[src/rtl/synaptic_integrator_if.sv]
// Bus between the spike/weight source and the synaptic integrator.
// The master drives start, spikes and weight writes; the slave returns the timestep result.
interface synaptic_integrator_if #(
   parameter int NUM_INPUTS = 8,
   parameter int WEIGHT_W   = 8,
   parameter int SUM_W      = 16
);
   localparam int ADDR_W = (NUM_INPUTS > 1) ? $clog2(NUM_INPUTS) : 1;

   logic                       start;
   logic [NUM_INPUTS-1:0]      spike_in;
   logic                       w_wr_en;
   logic [ADDR_W-1:0]          w_wr_addr;
   logic signed [WEIGHT_W-1:0] w_wr_data;
   logic                       busy;
   logic signed [SUM_W-1:0]    input_sum;
   logic                       update_enable;
   logic                       sat_flag;

   modport master (
      output start, spike_in, w_wr_en, w_wr_addr, w_wr_data,
      input  busy, input_sum, update_enable, sat_flag
   );

   modport slave (
      input  start, spike_in, w_wr_en, w_wr_addr, w_wr_data,
      output busy, input_sum, update_enable, sat_flag
   );
endinterface

[src/rtl/synaptic_integrator.sv]
// Serial weighted spike summation feeding the LIF neuron, one channel per clock,
// with per-addition saturation and a one-cycle update_enable pulse per timestep.
//
//   state   | meaning
//   --------+-----------------------------------------------------------
//   S_IDLE  | waiting for start; result and sat_flag held
//   S_ACCUM | adding weight[idx] of each captured spike, idx = 0..N-1
module synaptic_integrator #(
   parameter int NUM_INPUTS = 8,
   parameter int WEIGHT_W   = 8,
   parameter int SUM_W      = 16
) (
   input  logic                 clk,
   input  logic                 rst_n,
   synaptic_integrator_if.slave bus
);
   localparam int ADDR_W = (NUM_INPUTS > 1) ? $clog2(NUM_INPUTS) : 1;
   localparam logic [ADDR_W-1:0] LAST_IDX = ADDR_W'(NUM_INPUTS - 1);
   localparam logic signed [SUM_W:0] MAX_EXT = {2'b00, {(SUM_W-1){1'b1}}};
   localparam logic signed [SUM_W:0] MIN_EXT = {2'b11, {(SUM_W-1){1'b0}}};

   typedef enum logic {S_IDLE, S_ACCUM} state_t;

   state_t                     state_q, state_d;
   logic [NUM_INPUTS-1:0]      spikes_q, spikes_d;
   logic [ADDR_W-1:0]          idx_q, idx_d;
   logic signed [SUM_W-1:0]    acc_q, acc_d;
   logic                       sat_q, sat_d;
   logic signed [SUM_W-1:0]    sum_q, sum_d;
   logic                       sat_flag_q, sat_flag_d;
   logic                       busy_q, busy_d;
   logic                       ue_q, ue_d;
   logic signed [WEIGHT_W-1:0] weight_q [NUM_INPUTS];

   logic signed [WEIGHT_W-1:0] w_rd;
   logic signed [SUM_W:0]      sum_ext;
   logic signed [SUM_W-1:0]    add_val;
   logic                       add_ovf;
   logic signed [SUM_W-1:0]    acc_nxt;
   logic                       sat_nxt;

   // Read port sees the pre-edge weight, so a same-edge write to this channel lands next timestep.
   assign w_rd    = weight_q[idx_q];
   assign sum_ext = {acc_q[SUM_W-1], acc_q}
                  + {{(SUM_W+1-WEIGHT_W){w_rd[WEIGHT_W-1]}}, w_rd};

   always_comb begin
      add_ovf = 1'b0;
      add_val = sum_ext[SUM_W-1:0];
      if (sum_ext > MAX_EXT) begin
         add_ovf = 1'b1;
         add_val = MAX_EXT[SUM_W-1:0];
      end else if (sum_ext < MIN_EXT) begin
         add_ovf = 1'b1;
         add_val = MIN_EXT[SUM_W-1:0];
      end
   end

   always_comb begin
      state_d    = state_q;
      spikes_d   = spikes_q;
      idx_d      = idx_q;
      acc_d      = acc_q;
      sat_d      = sat_q;
      sum_d      = sum_q;
      sat_flag_d = sat_flag_q;
      busy_d     = busy_q;
      ue_d       = 1'b0;
      acc_nxt    = acc_q;
      sat_nxt    = sat_q;
      case (state_q)
         S_IDLE: begin
            if (bus.start) begin
               spikes_d = bus.spike_in;
               acc_d    = '0;
               idx_d    = '0;
               sat_d    = 1'b0;
               busy_d   = 1'b1;
               state_d  = S_ACCUM;
            end
         end
         S_ACCUM: begin
            if (spikes_q[idx_q]) begin
               acc_nxt = add_val;
               sat_nxt = sat_q | add_ovf;
            end
            acc_d = acc_nxt;
            sat_d = sat_nxt;
            if (idx_q == LAST_IDX) begin
               sum_d      = acc_nxt;
               sat_flag_d = sat_nxt;
               ue_d       = 1'b1;
               busy_d     = 1'b0;
               state_d    = S_IDLE;
            end else begin
               idx_d = idx_q + 1'b1;
            end
         end
         default: state_d = S_IDLE;
      endcase
   end

   always_ff @(posedge clk or negedge rst_n) begin
      if (!rst_n) begin
         state_q    <= S_IDLE;
         spikes_q   <= '0;
         idx_q      <= '0;
         acc_q      <= '0;
         sat_q      <= 1'b0;
         sum_q      <= '0;
         sat_flag_q <= 1'b0;
         busy_q     <= 1'b0;
         ue_q       <= 1'b0;
      end else begin
         state_q    <= state_d;
         spikes_q   <= spikes_d;
         idx_q      <= idx_d;
         acc_q      <= acc_d;
         sat_q      <= sat_d;
         sum_q      <= sum_d;
         sat_flag_q <= sat_flag_d;
         busy_q     <= busy_d;
         ue_q       <= ue_d;
      end
   end

   always_ff @(posedge clk or negedge rst_n) begin
      if (!rst_n) begin
         for (int i = 0; i < NUM_INPUTS; i++) weight_q[i] <= '0;
      end else if (bus.w_wr_en && (int'(bus.w_wr_addr) < NUM_INPUTS)) begin
         weight_q[bus.w_wr_addr] <= bus.w_wr_data;
      end
   end

   assign bus.busy          = busy_q;
   assign bus.input_sum     = sum_q;
   assign bus.update_enable = ue_q;
   assign bus.sat_flag      = sat_flag_q;
endmodule

[src/flat_wrapper.sv]
// flat-port wrapper written by rule: the top's interface ports become plain ports
module synaptic_integrator_flat 
#(
   parameter int NUM_INPUTS = 8,
   parameter int WEIGHT_W   = 8,
   parameter int SUM_W      = 16
)
  (clk, rst_n, bus_start, bus_spike_in, bus_w_wr_en, bus_w_wr_addr, bus_w_wr_data, bus_busy, bus_input_sum, bus_update_enable, bus_sat_flag);
  synaptic_integrator_if #(.NUM_INPUTS(NUM_INPUTS), .WEIGHT_W(WEIGHT_W), .SUM_W(SUM_W)) bus_i ();
  input  logic clk;
  input  logic rst_n;
  input wire logic [$bits(bus_i.start)-1:0] bus_start;
  input wire logic [$bits(bus_i.spike_in)-1:0] bus_spike_in;
  input wire logic [$bits(bus_i.w_wr_en)-1:0] bus_w_wr_en;
  input wire logic [$bits(bus_i.w_wr_addr)-1:0] bus_w_wr_addr;
  input wire logic [$bits(bus_i.w_wr_data)-1:0] bus_w_wr_data;
  output wire logic [$bits(bus_i.busy)-1:0] bus_busy;
  output wire logic [$bits(bus_i.input_sum)-1:0] bus_input_sum;
  output wire logic [$bits(bus_i.update_enable)-1:0] bus_update_enable;
  output wire logic [$bits(bus_i.sat_flag)-1:0] bus_sat_flag;
  assign bus_i.start = bus_start;
  assign bus_i.spike_in = bus_spike_in;
  assign bus_i.w_wr_en = bus_w_wr_en;
  assign bus_i.w_wr_addr = bus_w_wr_addr;
  assign bus_i.w_wr_data = bus_w_wr_data;
  assign bus_busy = bus_i.busy;
  assign bus_input_sum = bus_i.input_sum;
  assign bus_update_enable = bus_i.update_enable;
  assign bus_sat_flag = bus_i.sat_flag;
  synaptic_integrator #(.NUM_INPUTS(NUM_INPUTS), .WEIGHT_W(WEIGHT_W), .SUM_W(SUM_W)) u_core (.clk(clk), .rst_n(rst_n), .bus(bus_i));
endmodule
[config.mk]
export PLATFORM = ihp-sg13g2
export DESIGN_NAME = synaptic_integrator_flat
export DESIGN_NICKNAME = d
export VERILOG_FILES = /design/src/rtl/synaptic_integrator_if.sv /design/src/rtl/synaptic_integrator.sv /design/src/flat_wrapper.sv
export SDC_FILE = /design/constraint.sdc
export NUM_CORES = 1
export LEC_CHECK = 0
export BUFFER_PORTS_ARGS = -buffer_cell sg13g2_buf_2
export CORE_MARGIN = 25
export CORE_UTILIZATION = 60
export CTS_CLUSTER_DIAMETER = 80
export DETAILED_ROUTE_END_ITERATION = 12
export HOLD_SLACK_MARGIN = 0.1
export PLACE_DENSITY = 0.82
export SYNTH_ARGS = -nofsm -noshare
export SYNTH_HDL_FRONTEND = slang
export SYNTH_SLANG_ARGS = --single-unit
export TNS_END_PERCENT = 1
[constraint.sdc]
create_clock -name clk -period 2.8 [get_ports clk]
set_clock_uncertainty 0.2 [all_clocks]
set_input_delay 0.28 -clock clk [delete_from_list [all_inputs] [get_ports clk]]
set_output_delay 0.28 -clock clk [all_outputs]
set_load 0.1 [all_outputs]
; ---- Word level (Yosys, flattened, before mapping)
; Index checks and enable logic that the tools add are counted.
[classes]
bitwise = 4
n_eq_ne = 4
reduce_logical = 5
order_cmp = 6
n_mux = 29
addsub = 2
[op_table]
columns = cell, n
row1 = $bwmux 64, 1
row2 = $mux 16, 4
row3 = $pmux 16 s2, 1
row4 = $bmux 8 s3, 1
row5 = $demux 8 s3, 1
row6 = $mux 8, 3
row7 = $add 16x8->17, 1
row8 = $gt 17x16->1 const B, 1
row9 = $lt 17x16->1 const B, 1
row10 = $mux 1, 11
row11 = $ge 4x4->1 const B, 2
row12 = $not 3->4, 2
row13 = $reduce_and 2->1, 4
row14 = $mux 3, 2
row15 = $ne 2x2->1 const B, 3
row16 = $pmux 1 s2, 3
row17 = $pmux 3 s2, 1
row18 = $lt 3x4->1 const B, 1
row19 = $lt 4x1->1 const B, 1
row20 = $add 3x1->3 const B, 1
row21 = $bmux 1 s3, 1
row22 = $eq 3x3->1 const B, 1
row23 = $logic_and 1x1->1, 1
row24 = $not 1->1, 1
row25 = $or 1x1->1, 1
[totals]
reg_bits = 112
in_bits = 23
output_inout_bits = 19
elab_cells = 67

; ---- Longest topological paths before layout
; Gate-level depths: netlist (run 1).
[logic_depth]
depth_word = 11
mapped_depth = 15
mapped_depth_nobuf = 9

; ---- Worst setup path after synthesis (run 1)
; OpenSTA, ideal clock, no wires.
[synth_path]
path_type = register to register
startpoint = register u_core.idx_q[1]
endpoint = register u_core.sum_q[5] (netlist: u_core.bus.input_sum[5])
path_stages_with_launch = 15
arrival_time_ps = 1755
synth_period_minus_slack_ps = 2075
setup_slack_ps = 725
n_path_buf = 5
path_cell_list = dfrbpq_1 -> buf_16 -> buf_16 -> mux4_1 -> mux2_2 -> a22oi_1 -> o21ai_1 -> buf_4 -> nand4_1 -> a221oi_1 -> buf_2 -> buf_4 -> nor2_1 -> nor4_1 -> mux2_1
[synth_via]
elab_chain_cells = 9
elab_cells_between_ends = 14
[synth_lines]
columns = element, line
row1 = start: declaration, synaptic_integrator.sv:26  ; logic [ADDR_W-1:0] idx_q, idx_d;
row2 = start signal: assignment, synaptic_integrator.sv:117  ; idx_q <= idx_d;
row3 = $not 3->4 (not written as such), synaptic_integrator.sv:43  ; assign w_rd = weight_q[idx_q];
row4 = $bmux 8 s3, synaptic_integrator.sv:43
row5 = $mux 8 (not written as such) (2 in series), synaptic_integrator.sv:43
row6 = $add 16x8->17, synaptic_integrator.sv:45  ; + {{(SUM_W+1-WEIGHT_W){w_rd[WEIGHT_W-1]}}, w_rd};
row7 = $lt 17x16->1, synaptic_integrator.sv:53  ; end else if (sum_ext < MIN_EXT) begin
row8 = $mux 16, synaptic_integrator.sv:53
row9 = $mux 16, synaptic_integrator.sv:50  ; if (sum_ext > MAX_EXT) begin
row10 = $mux 16, synaptic_integrator.sv:83  ; if (spikes_q[idx_q]) begin
row11 = end signal: assignment, synaptic_integrator.sv:120  ; sum_q <= sum_d;
row12 = end: declaration, synaptic_integrator.sv:29  ; logic signed [SUM_W-1:0] sum_q, sum_d;
; Parallel ways exist; a longest one is shown, timed or not. The select of a mux whose other input is x is not followed.
; A chain may end at the register's enable or synchronous reset.

; ---- Worst setup path in the final report (run 1)
[layout_path]
startpoint = register u_core.idx_q[0]
endpoint = register u_core.acc_q[8]
[layout_via]
elab_chain_cells = 10
elab_cells_between_ends = 13
[layout_lines]
columns = element, line
row1 = $not 3->4 (not written as such), synaptic_integrator.sv:43
row2 = $bmux 8 s3, synaptic_integrator.sv:43
row3 = $mux 8 (not written as such) (2 in series), synaptic_integrator.sv:43
row4 = $add 16x8->17, synaptic_integrator.sv:45
row5 = $lt 17x16->1, synaptic_integrator.sv:53
row6 = $mux 16, synaptic_integrator.sv:53
row7 = $mux 16, synaptic_integrator.sv:50
row8 = $mux 16 (*), synaptic_integrator.sv:83
row9 = $pmux 16 s2 (*), synaptic_integrator.sv:71  ; case (state_q)
row10 = end signal: assignment, synaptic_integrator.sv:108  ; acc_q <= '0;
row11 = end signal: assignment, synaptic_integrator.sv:118  ; acc_q <= acc_d;
row12 = end: declaration, synaptic_integrator.sv:27  ; logic signed [SUM_W-1:0] acc_q, acc_d;
; Mark *: on every way between the ends. The rest lies on a longest branch, timed or not. The select of a mux whose other input is x is not followed.

==> results of run 1 <==
==> area by class of cell <==
type                    count  area share
flip-flops and latches    112       0.451
multi-input cells         391       0.417
repair buffers            111      0.0895
clock buffers              17      0.0322
inverters                  23      0.0103
==> routing by layer <==
layer / vias to the layer above / share of wire
Metal4: 3 / 0.037
Metal2: 2258 / 0.54
Metal5: - / 0.0010
Metal1: 2315 / -
Metal3: 135 / 0.42
==> timing repair <==
item                                    CTS  global route
hold buffers                             22             0
endpoints found under the setup margin    0             1
setup buffers                             0             1
hold endpoints to repair                 80             0
==> cells in the final DEF, fill, tap and decap left out, drive strengths merged, types with 5 or more instances in the layout <==
cell type	Yosys	layout
mux4	16	16
mux2	101	101
dfrbpq	112	112
inv	23	23
nor2	30	30
or4	6	6
a21o	14	14
nor2b	8	8
and2	5	5
a21oi	33	33
nand3	10	10
nand2b	12	12
o21ai	44	44
nand2	41	41
buf	50	106
nand3b	5	5
nor3	16	16
a221oi	9	9
nor4	6	6
dlygate4sd3	0	22
or2	10	10
a22oi	10	10
==> cell usage after synthesis <==
library cell / count
buf_16: 2
inv_1: 23
nor3_2: 3
and4_1: 1
nor4_1: 6
a21o_1: 14
and3_1: 3
buf_2: 5
xor2_1: 2
o21ai_1: 44
dfrbpq_1: 112
buf_8: 5
nor2b_1: 8
or2_1: 10
or4_1: 6
buf_4: 4
and2_1: 5
nor2_1: 30
nand3_1: 10
a22oi_1: 10
nand2b_1: 12
nand4_1: 2
xnor2_1: 3
a221oi_1: 9
mux2_2: 2
nor3_1: 13
mux4_1: 16
nand3b_1: 5
or3_1: 4
nand2_1: 41
a21oi_1: 33
buf_1: 34
mux2_1: 99
==> worst max path at each step <==
stage                    startpoint                      end  slack (ns)  cells after the start
CTS                 u_core.idx_q[1]          u_core.acc_q[8]        0.26                     11
finish              u_core.idx_q[0]          u_core.acc_q[8]        0.22                     11
detailed placement  u_core.idx_q[2]          u_core.acc_q[8]        0.27                     11
global placement    u_core.idx_q[0]          u_core.acc_q[7]        0.36                     12
floorplan           u_core.idx_q[1]  u_core.bus.input_sum[5]        0.73                     14
global route        u_core.idx_q[2]          u_core.acc_q[8]        0.04                     11
==> flip-flops by register name, indices dropped and copies added, names as in the netlist <==
signal,count
u_core.acc_q,16
u_core.bus.busy,1
u_core.bus.input_sum,16
u_core.bus.sat_flag,1
u_core.bus.update_enable,1
u_core.idx_q,3
u_core.sat_q,1
u_core.spikes_q,8
u_core.state_q,1
u_core.weight_q,64
==> power by group <==
part           internal, mW  total [mW]  switching, mW
Sequential             2.85        3.08          0.236
Clock                 0.432       0.804          0.371
Combinational          1.36        3.34           1.98
Total                  4.64        7.23           2.59
==> worst max-delay path: cells and delay by family, from the launching register on <==
| kind | cells | cell delay, ns |
|---|---|---|
| compound gates | 2 | 0.40 |
| flops | 1 | 0.29 |
| buf+inv | 4 | 0.82 |
| mux | 2 | 0.39 |
| simple gates | 3 | 0.33 |
==> cells by family after synthesis <==
logic type / after synthesis / synth area share
and+or+nand+nor: 159 / 0.127
muxes: 117 / 0.218
DFF: 112 / 0.488
AOI/OAI and AO/OA: 110 / 0.0993
buffers and inverters: 73 / 0.0609
xor gates and xnor gates: 5 / 0.00646
==> key figures, run 1 <==
Synthesis
  – Synth Instances: 576
  – Synth unique cells: 33
  – Largest cells by area after synthesis: dfrbpq_1, mux2_1, mux4_1
  – Post-synth top area share: 0.488
  – Mapped Area: 0.0112 mm2
  – Post-Syn Nets: 599
  – Syn Area/Cell: 19.5 um2
  – Register area share after synthesis: 0.488
  – Syn. warnings: 1
  – FF+latch count, synth: 112
  – Area leader, netlist: dfrbpq_1

Routing
  – Total Wirelength: 21.1 mm
  – Metal2 WL: 11.5 mm
  – Post-DRT Antenna Nets: 0
  – Metal4 wire len: 785 um
  – DRT Pass-1 Iters: 4
  – Drt wl/cell: 32.2 um
  – Residual DRC: 0
  – 1st-iter DRT viols: 345
  – Detailed-route via count: 4711
  – Via density: 7.20
  – Metal3 Routed Length: 8.79 mm

Timing
  – Final Hold Viols: 0
  – Max_slew headroom: 0.727
  – Max-fanout violation count: 1
  – RSZ-0062 raised after global routing: no
  – Setup tns final: 0 ns
  – Slew @ Worst Pin: 0.684 ns
  – Ratio of final minimum period to clock period: 0.920
  – Final max-slew violation count: 0
  – Crit path time final: 2.58 ns
  – Final Setup Violations: 0
  – Final hold slack: 0.0927 ns
  – Max Clk Rate: 388 MHz
  – Crit path setup slack, layout: 0.223 ns

Placed design
  – IO buf count: 41
  – Place WS: 0.267 ns
  – DP Area: 0.0114 mm2
  – Placed insts: 614
  – Routability cong.: 0.468
  – Hpwl dp: 15.2 mm

Worst setup path
  – Startpoint type of the worst setup path: flip-flop
  – FF-to-FF Start: u_core.idx_q[0]
  – Max FO, Critical Path: 8
  – CP dominant cell by count: buf_1
  – Critical Path AT: 2.58 ns
  – Max stage delay on crit path: 0.29 ns
  – Reg2Reg Capture Point: u_core.acc_q[8]
  – CP required: 2.80 ns
  – Crit end category: flip-flop
  – Crit Path Category: reg2reg
  – R2R Setup Slk: 0.22 ns
  – Slowest stage cell on the critical path: dfrbpq_1
  – R2R depth: 11
  – CP cell instances: buf_1 -> mux2_1 -> buf_1 -> nand3_1 -> a221oi_1 -> buf_1 -> buf_1 -> or3_1 -> nand2_1 -> mux2_1 -> a221oi_1

Final layout
  – Register area: 0.00549 mm2
  – Final instance area: 0.0122 mm2
  – Multi-input logic area: 0.00507 mm2
  – Area Overhead vs Synth: 8.20%
  – Share of post-route cells with drive strength above 1: 0.104
  – FILL cells: 818
  – Finished Core Util: 0.674
  – Antenna Cells: 0
  – Final-stage net count: 679
  – Non-Filler Instances: 654

Clock network
  – Cell chosen for the clock root: buf_4
  – Worst-Skew Late Latency: 0.35 ns
  – CTS buffer count: 17
  – CTS tree: built
  – Max Root-Sink Buffers: 2
  – Worst-path clk slew: 0.04 ns
  – CTS Sinks: 112
  – Resize count post-CTS: 0
  – H-tree depth: 4

Outcome
  – Failing checks: max-fanout violations
  – Status: finished, violations left

Global routing
  – Initial antenna violation count: 0
  – Metal3 Use GR: 0.123
  – Metal2 usage: 0.225
  – Largest net degree at the start of global routing: 17
  – Vias in the first global route: 4904
  – Gr busiest metal: Metal2
  – GRT overflow: 0
  – Metal4 GRT Util: 0
  – Total GRT Usage: 0.0842
  – First-pass GRT wire length: 33.6 mm

Power and ir drop
  – Peak supply drop: 0.00987 V
  – Leakage: 452 nW
  – Pwr Total: 7.23 mW
  – Power per cell area: 595 mW/mm2

Floorplan
  – DIE AREA: 0.0349 mm2
  – Core ar.: 0.0180 mm2
  – Initial core utilization: 0.623
  – Tapcells: 0
  – Die Y: 187 um
  – # rows: 35
  – DIE WIDTH: 187 um
  – Total I/O pin count: 42

Job
  – Max cap viols: 0

Hold path
  – Hold Startpoint: u_core.bus.input_sum[14]
  – Hold worst-path end: u_core.bus.input_sum[14]
  – Hold depth: 2
  – Tightest Hold Check Type: reg2reg
Note: power is estimated with default switching activity, not from simulation.
==> run 2: changes to the inputs <==
CELL_PAD_IN_SITES_DETAIL_PLACEMENT = 0   (was unset)
CELL_PAD_IN_SITES_GLOBAL_PLACEMENT = 1   (was unset)
CORE_UTILIZATION = 50   (was 60)
PLACE_DENSITY = 0.81   (was 0.82)
==> key figures, run 2 (synthesized netlist as in run 1, its figures left out) <==
Final layout
  – Multi-input logic area: 0.00507 mm2
  – Commonest non-fill, non-tap cell in the layout: dfrbpq_1
  – Antenna Cells: 0
  – Non-Filler Instances: 660
  – Final-stage net count: 685
  – Max reg flops: 64
  – FILL cells: 1124
  – Commonest cells after routing, fill and taps aside: dfrbpq_1, mux2_1, buf_2
  – Register area: 0.00549 mm2
  – Top reg by flops: u_core.weight_q
  – Share of post-route cells with drive strength above 1: 0.111
  – Area Overhead vs Synth: 12.7%

Power and ir drop
  – Power per cell area: 618 mW/mm2
  – Gate power share: 0.442
  – Peak supply drop: 0.00711 V
  – Internal cell power: 5.23 mW
  – Leakage: 675 nW
  – Sw Share: 0.332
  – Clock share of power: 0.163
  – Psw: 2.60 mW
  – Sequential share of power: 0.395

Hold path
  – Hold Startpoint: u_core.bus.input_sum[7]
  – Tightest Hold Check Type: reg2reg
  – Hold worst-path end: u_core.bus.input_sum[7]
  – Hold depth: 2

Worst setup path
  – Crit end category: flip-flop
  – Critical path launch point: u_core.idx_q[1]
  – Critical Path AT: 2.57 ns
  – FF-to-FF Start: u_core.idx_q[1]
  – Slowest stage cell on the critical path: dfrbpq_1
  – Delay-heaviest family, CP: multiplexers
  – R2R depth: 12
  – CP cell instances: buf_8 -> mux4_1 -> mux2_1 -> nor3_2 -> or3_1 -> a221oi_1 -> buf_1 -> buf_1 -> nor2_1 -> mux2_1 -> a21o_1 -> o21ai_1
  – Max stage delay on crit path: 0.32 ns
  – Worst path bufs/invs: 3
  – CP required: 2.77 ns
  – Reg2Reg Capture Point: u_core.bus.input_sum[11]
  – Startpoint type of the worst setup path: flip-flop
  – R2R Setup Slk: 0.20 ns
  – Crit Path Category: reg2reg
  – Max FO, Critical Path: 8

Routing
  – Total Wirelength: 20.1 mm
  – Residual DRC: 0
  – Post-DRT Antenna Nets: 0
  – DRT Pass-1 Iters: 4
  – Metal3 Routed Length: 9.06 mm
  – Metal4 wire len: 501 um
  – Drt wl/cell: 30.5 um
  – Via density: 6.87
  – Detailed-route via count: 4536
  – 1st-iter DRT viols: 252
  – Metal2 WL: 10.5 mm

Outcome
  – Status: finished, violations left
  – Failing checks: max-fanout violations

Global routing
  – Largest net degree at the start of global routing: 17
  – Total GRT Usage: 0.0698
  – First-pass GRT wire length: 32.1 mm
  – Initial antenna violation count: 0
  – Vias in the first global route: 4875
  – GRT overflow: 0

Floorplan
  – Tapcells: 0
  – Initial core utilization: 0.511
  – DIE WIDTH: 200 um
  – Total I/O pin count: 42
  – DIE AREA: 0.0400 mm2
  – # rows: 39
  – Die Y: 200 um
  – Core ar.: 0.0220 mm2

Timing
  – RSZ-0062 raised after global routing: no
  – Final max-slew violation count: 0
  – Slew @ Worst Pin: 0.676 ns
  – Final Hold Viols: 0
  – Max_slew headroom: 0.731
  – Crit path time final: 2.60 ns
  – Final Setup Violations: 0
  – Setup tns final: 0 ns
  – Ratio of final minimum period to clock period: 0.927
  – Max Clk Rate: 385 MHz
  – Max-fanout violation count: 1

Placed design
  – Hpwl dp: 15.4 mm
  – Placed insts: 618
  – Routability cong.: 0.503
  – IO buf count: 41

Clock network
  – Worst-Skew Late Latency: 0.30 ns
  – H-tree depth: 4
  – CTS tree: built
  – Worst-path clk slew: 0.03 ns
  – CTS Sinks: 112
  – Max Root-Sink Buffers: 2
  – Cell chosen for the clock root: buf_8
  – CTS buffer count: 17

Job
  – Max cap viols: 0
run 2: cell count changes in the layout (fill, tap and decap cells not counted):
cell	previous run	this run
buf_4	1	0
buf_2	46	45
buf_16	0	16
buf_8	16	6
a21o_1	14	13
a21o_2	0	1
dlygate4sd3_1	22	24
run 2: through the flow:
stage	hold WS (ns)	total power [mW]	utilization	setup WS, ns	area, um2
after floorplan	0.0779	5.81	-	0.725	11200
after global placement	0.0723	6.44	0.523	0.179	11500
after detailed placement	0.0769	6.49	0.523	0.147	11500
after CTS	0.106	7.85	0.575	0.147	12600
after global routing	0.122	8.27	0.575	0.00943	12700
final	0.0993	7.83	0.575	0.204	12700
run 2: area by class of cell:
| cell class | count | share of cell area |
|---|---|---|
| clock buffer | 17 | 0.0592 |
| inverter | 23 | 0.00989 |
| multi-input combinational | 391 | 0.400 |
| sequential | 112 | 0.433 |
| timing repair buffer | 117 | 0.0972 |
run 2: worst max-delay path by stage:
| stage | slack [ns] | to | depth (start not counted) |
|---|---|---|---|
| after floorplan | 0.73 | u_core.bus.input_sum[5] | 14 |
| after global placement | 0.18 | u_core.acc_q[8] | 12 |
| after detailed placement | 0.15 | u_core.acc_q[1] | 13 |
| after CTS | 0.15 | u_core.acc_q[1] | 13 |
| after global routing | 0.009 | u_core.acc_q[8] | 12 |
| final | 0.20 | u_core.bus.input_sum[11] | 12 |
run 2: repair_timing:
action,in CTS,in global routing
setup endpoints to repair,0,20
gates resized for setup,0,1
setup buffers,0,1
hold buffers,24,0
hold endpoints to repair,81,0
run 2: per-layer routing:
metal   track usage  vias to the layer above  part of all wire
Metal5            0                        -            0.0024
Metal3        0.115                       85              0.45
Metal4     0.000560                        5             0.025
Metal1            -                     2329                 -
Metal2        0.169                     2117              0.52
run 2: power by group through the flow:
stage | clock, mW | combinational, mW | sequential (mW)
2_1_floorplan | 0 | 2.43 | 3.38
3_3_place_gp | 0 | 3.33 | 3.10
3_5_place_dp | 0 | 3.38 | 3.11
4_1_cts | 1.30 | 3.45 | 3.10
5_1_grt | 1.35 | 3.78 | 3.14
6_report | 1.28 | 3.46 | 3.09
run 2: worst reg2reg max path, stage by stage (launching register included):
cell      delay [ns]
dfrbpq_1        0.32
buf_8           0.17
mux4_1          0.24
mux2_1          0.19
nor3_2          0.17
or3_1           0.14
a221oi_1        0.06
buf_1           0.16
buf_1           0.14
nor2_1          0.23
mux2_1          0.25
a21o_1          0.13
o21ai_1         0.07
==> run 3: changes to the inputs <==
HOLD_SLACK_MARGIN = 0.02   (was 0.1)
MAX_ROUTING_LAYER = Metal4   (was unset)
==> key figures, run 3 (synthesized netlist as in run 1, its figures left out) <==
Outcome
  – Status: finished, violations left
  – Failing checks: max-fanout violations

Hold path
  – Tightest Hold Check Type: in2async

Final layout
  – Commonest cells after routing, fill and taps aside: dfrbpq_1, mux2_1, buf_2
  – Commonest non-fill, non-tap cell in the layout: dfrbpq_1
  – Area Overhead vs Synth: 11.4%
  – Final-stage net count: 676
  – Antenna Cells: 0
  – Final instance area: 0.0125 mm2
  – Top reg by flops: u_core.weight_q
  – Max reg flops: 64
  – Share of post-route cells with drive strength above 1: 0.112

Global routing
  – GRT overflow: 0
  – Initial antenna violation count: 0
  – Vias in the first global route: 4845
  – Total GRT Usage: 0.0959
  – Largest net degree at the start of global routing: 17
  – First-pass GRT wire length: 31.8 mm

Timing
  – Max-fanout violation count: 1
  – Ratio of final minimum period to clock period: 0.924
  – Final Setup Violations: 0
  – Slew @ Worst Pin: 0.665 ns
  – RSZ-0062 raised after global routing: no
  – Crit path time final: 2.59 ns
  – Setup tns final: 0 ns
  – Max Clk Rate: 387 MHz
  – Max_slew headroom: 0.735
  – Final Hold Viols: 0
  – Final hold slack: 0.0361 ns
  – Final max-slew violation count: 0
  – Crit path setup slack, layout: 0.213 ns

Power and ir drop
  – Clock share of power: 0.164
  – Internal cell power: 5.18 mW
  – Pwr Total: 7.79 mW
  – Peak supply drop: 0.00714 V
  – Leakage: 681 nW
  – Power per cell area: 623 mW/mm2
  – Sw Share: 0.335
  – Psw: 2.61 mW
  – Gate power share: 0.438
  – Sequential share of power: 0.397

Floorplan
  – Die Y: 200 um
  – DIE WIDTH: 200 um
  – Initial core utilization: 0.511
  – DIE AREA: 0.0400 mm2
  – Tapcells: 0
  – Core ar.: 0.0220 mm2
  – # rows: 39
  – Total I/O pin count: 42

Clock network
  – Cell chosen for the clock root: buf_8
  – Max Root-Sink Buffers: 2
  – Worst-Skew Late Latency: 0.30 ns
  – CTS Sinks: 112
  – H-tree depth: 4
  – Worst-path clk slew: 0.03 ns
  – CTS tree: built
  – CTS buffer count: 17

Routing
  – Residual DRC: 0
  – Drt wl/cell: 30.9 um
  – Detailed-route via count: 4508
  – Via density: 6.92
  – DRT Pass-1 Iters: 4
  – Post-DRT Antenna Nets: 0
  – Total Wirelength: 20.1 mm
  – 1st-iter DRT viols: 211

Placed design
  – Place WS: 0.147 ns
  – Hpwl dp: 15.4 mm
  – Routability cong.: 0.620
  – DP Area: 0.0115 mm2
  – IO buf count: 41

Worst setup path
  – Crit Path Category: reg2reg
  – Startpoint type of the worst setup path: flip-flop
  – CP required: 2.77 ns
  – Critical Path AT: 2.56 ns
  – Slowest stage cell on the critical path: dfrbpq_1
  – Max FO, Critical Path: 8
  – Crit end category: flip-flop
  – CP cell instances: buf_8 -> mux4_1 -> mux2_1 -> nor3_2 -> or3_1 -> a221oi_1 -> buf_1 -> buf_1 -> nor2_1 -> mux2_1 -> a21o_1 -> o21ai_1
  – Max stage delay on crit path: 0.31 ns

Job
  – Max cap viols: 0
run 3: cell count changes in the layout (fill, tap and decap cells not counted):
cell and delta:
dlygate4sd3_1 -9
run 3: final timing paths:
path,startpoint,to,slack (ns),depth (start not counted)
max in group asynchronous,rst_n,u_core.acc_q[7],1.56,5
worst min-delay path,rst_n,u_core.acc_q[5],0.04,1
worst min register to register,u_core.bus.input_sum[4],u_core.bus.input_sum[4],0.08,2
worst max-delay path,u_core.idx_q[1],u_core.bus.input_sum[11],0.21,12
worst max register to register,u_core.idx_q[1],u_core.bus.input_sum[11],0.21,12
min in group clk,bus_w_wr_data[1],u_core.weight_q[17],0.04,2
run 3: power by group through the flow:
stage                     Clock (mW)  Combinational (mW)  Sequential, mW
after floorplan                    0                2.43            3.38
after global placement             0                3.33            3.10
after detailed placement           0                3.38            3.11
after CTS                       1.30                3.40            3.10
after global routing            1.35                3.72            3.14
final                           1.28                3.41            3.10
run 3: critical path: cells and delay by family, from the launching register on:
family | cells | cell delay [ns]
compound gates | 3 | 0.25
buf+inv | 3 | 0.47
flops | 1 | 0.31
mux | 3 | 0.68
simple gates | 3 | 0.54
run 3: what timing repair did:
item,CTS,global route
setup endpoints to repair,0,23
hold buffers,15,0
endpoints found under the hold margin,42,0
resized for setup,0,1
setup buffers,0,1
run 3: final cells by class:
class,instances,area (um2)
clock buffer,17,749
timing repair buffer,108,1080
sequential,112,5490
fill,1131,9490
inverter,23,125
multi-input combinational,391,5070
run 3: per-layer routing:
layer   vias to the layer above  wire length (um)  global-route usage  part of all wire
Metal1                     2309                 -                   -                 -
Metal2                     2122             10500               0.169              0.52
Metal3                       77              9160               0.113              0.46
Metal4                        0               403            0.000560             0.020
Metal5                        -                 0                   -                 0
run 3: per-stage QoR:
step,instances,utilization
after global routing,651,0.569
after global placement,618,0.523
after CTS,650,0.568
after detailed placement,618,0.523
after floorplan,576,-
final,651,0.569
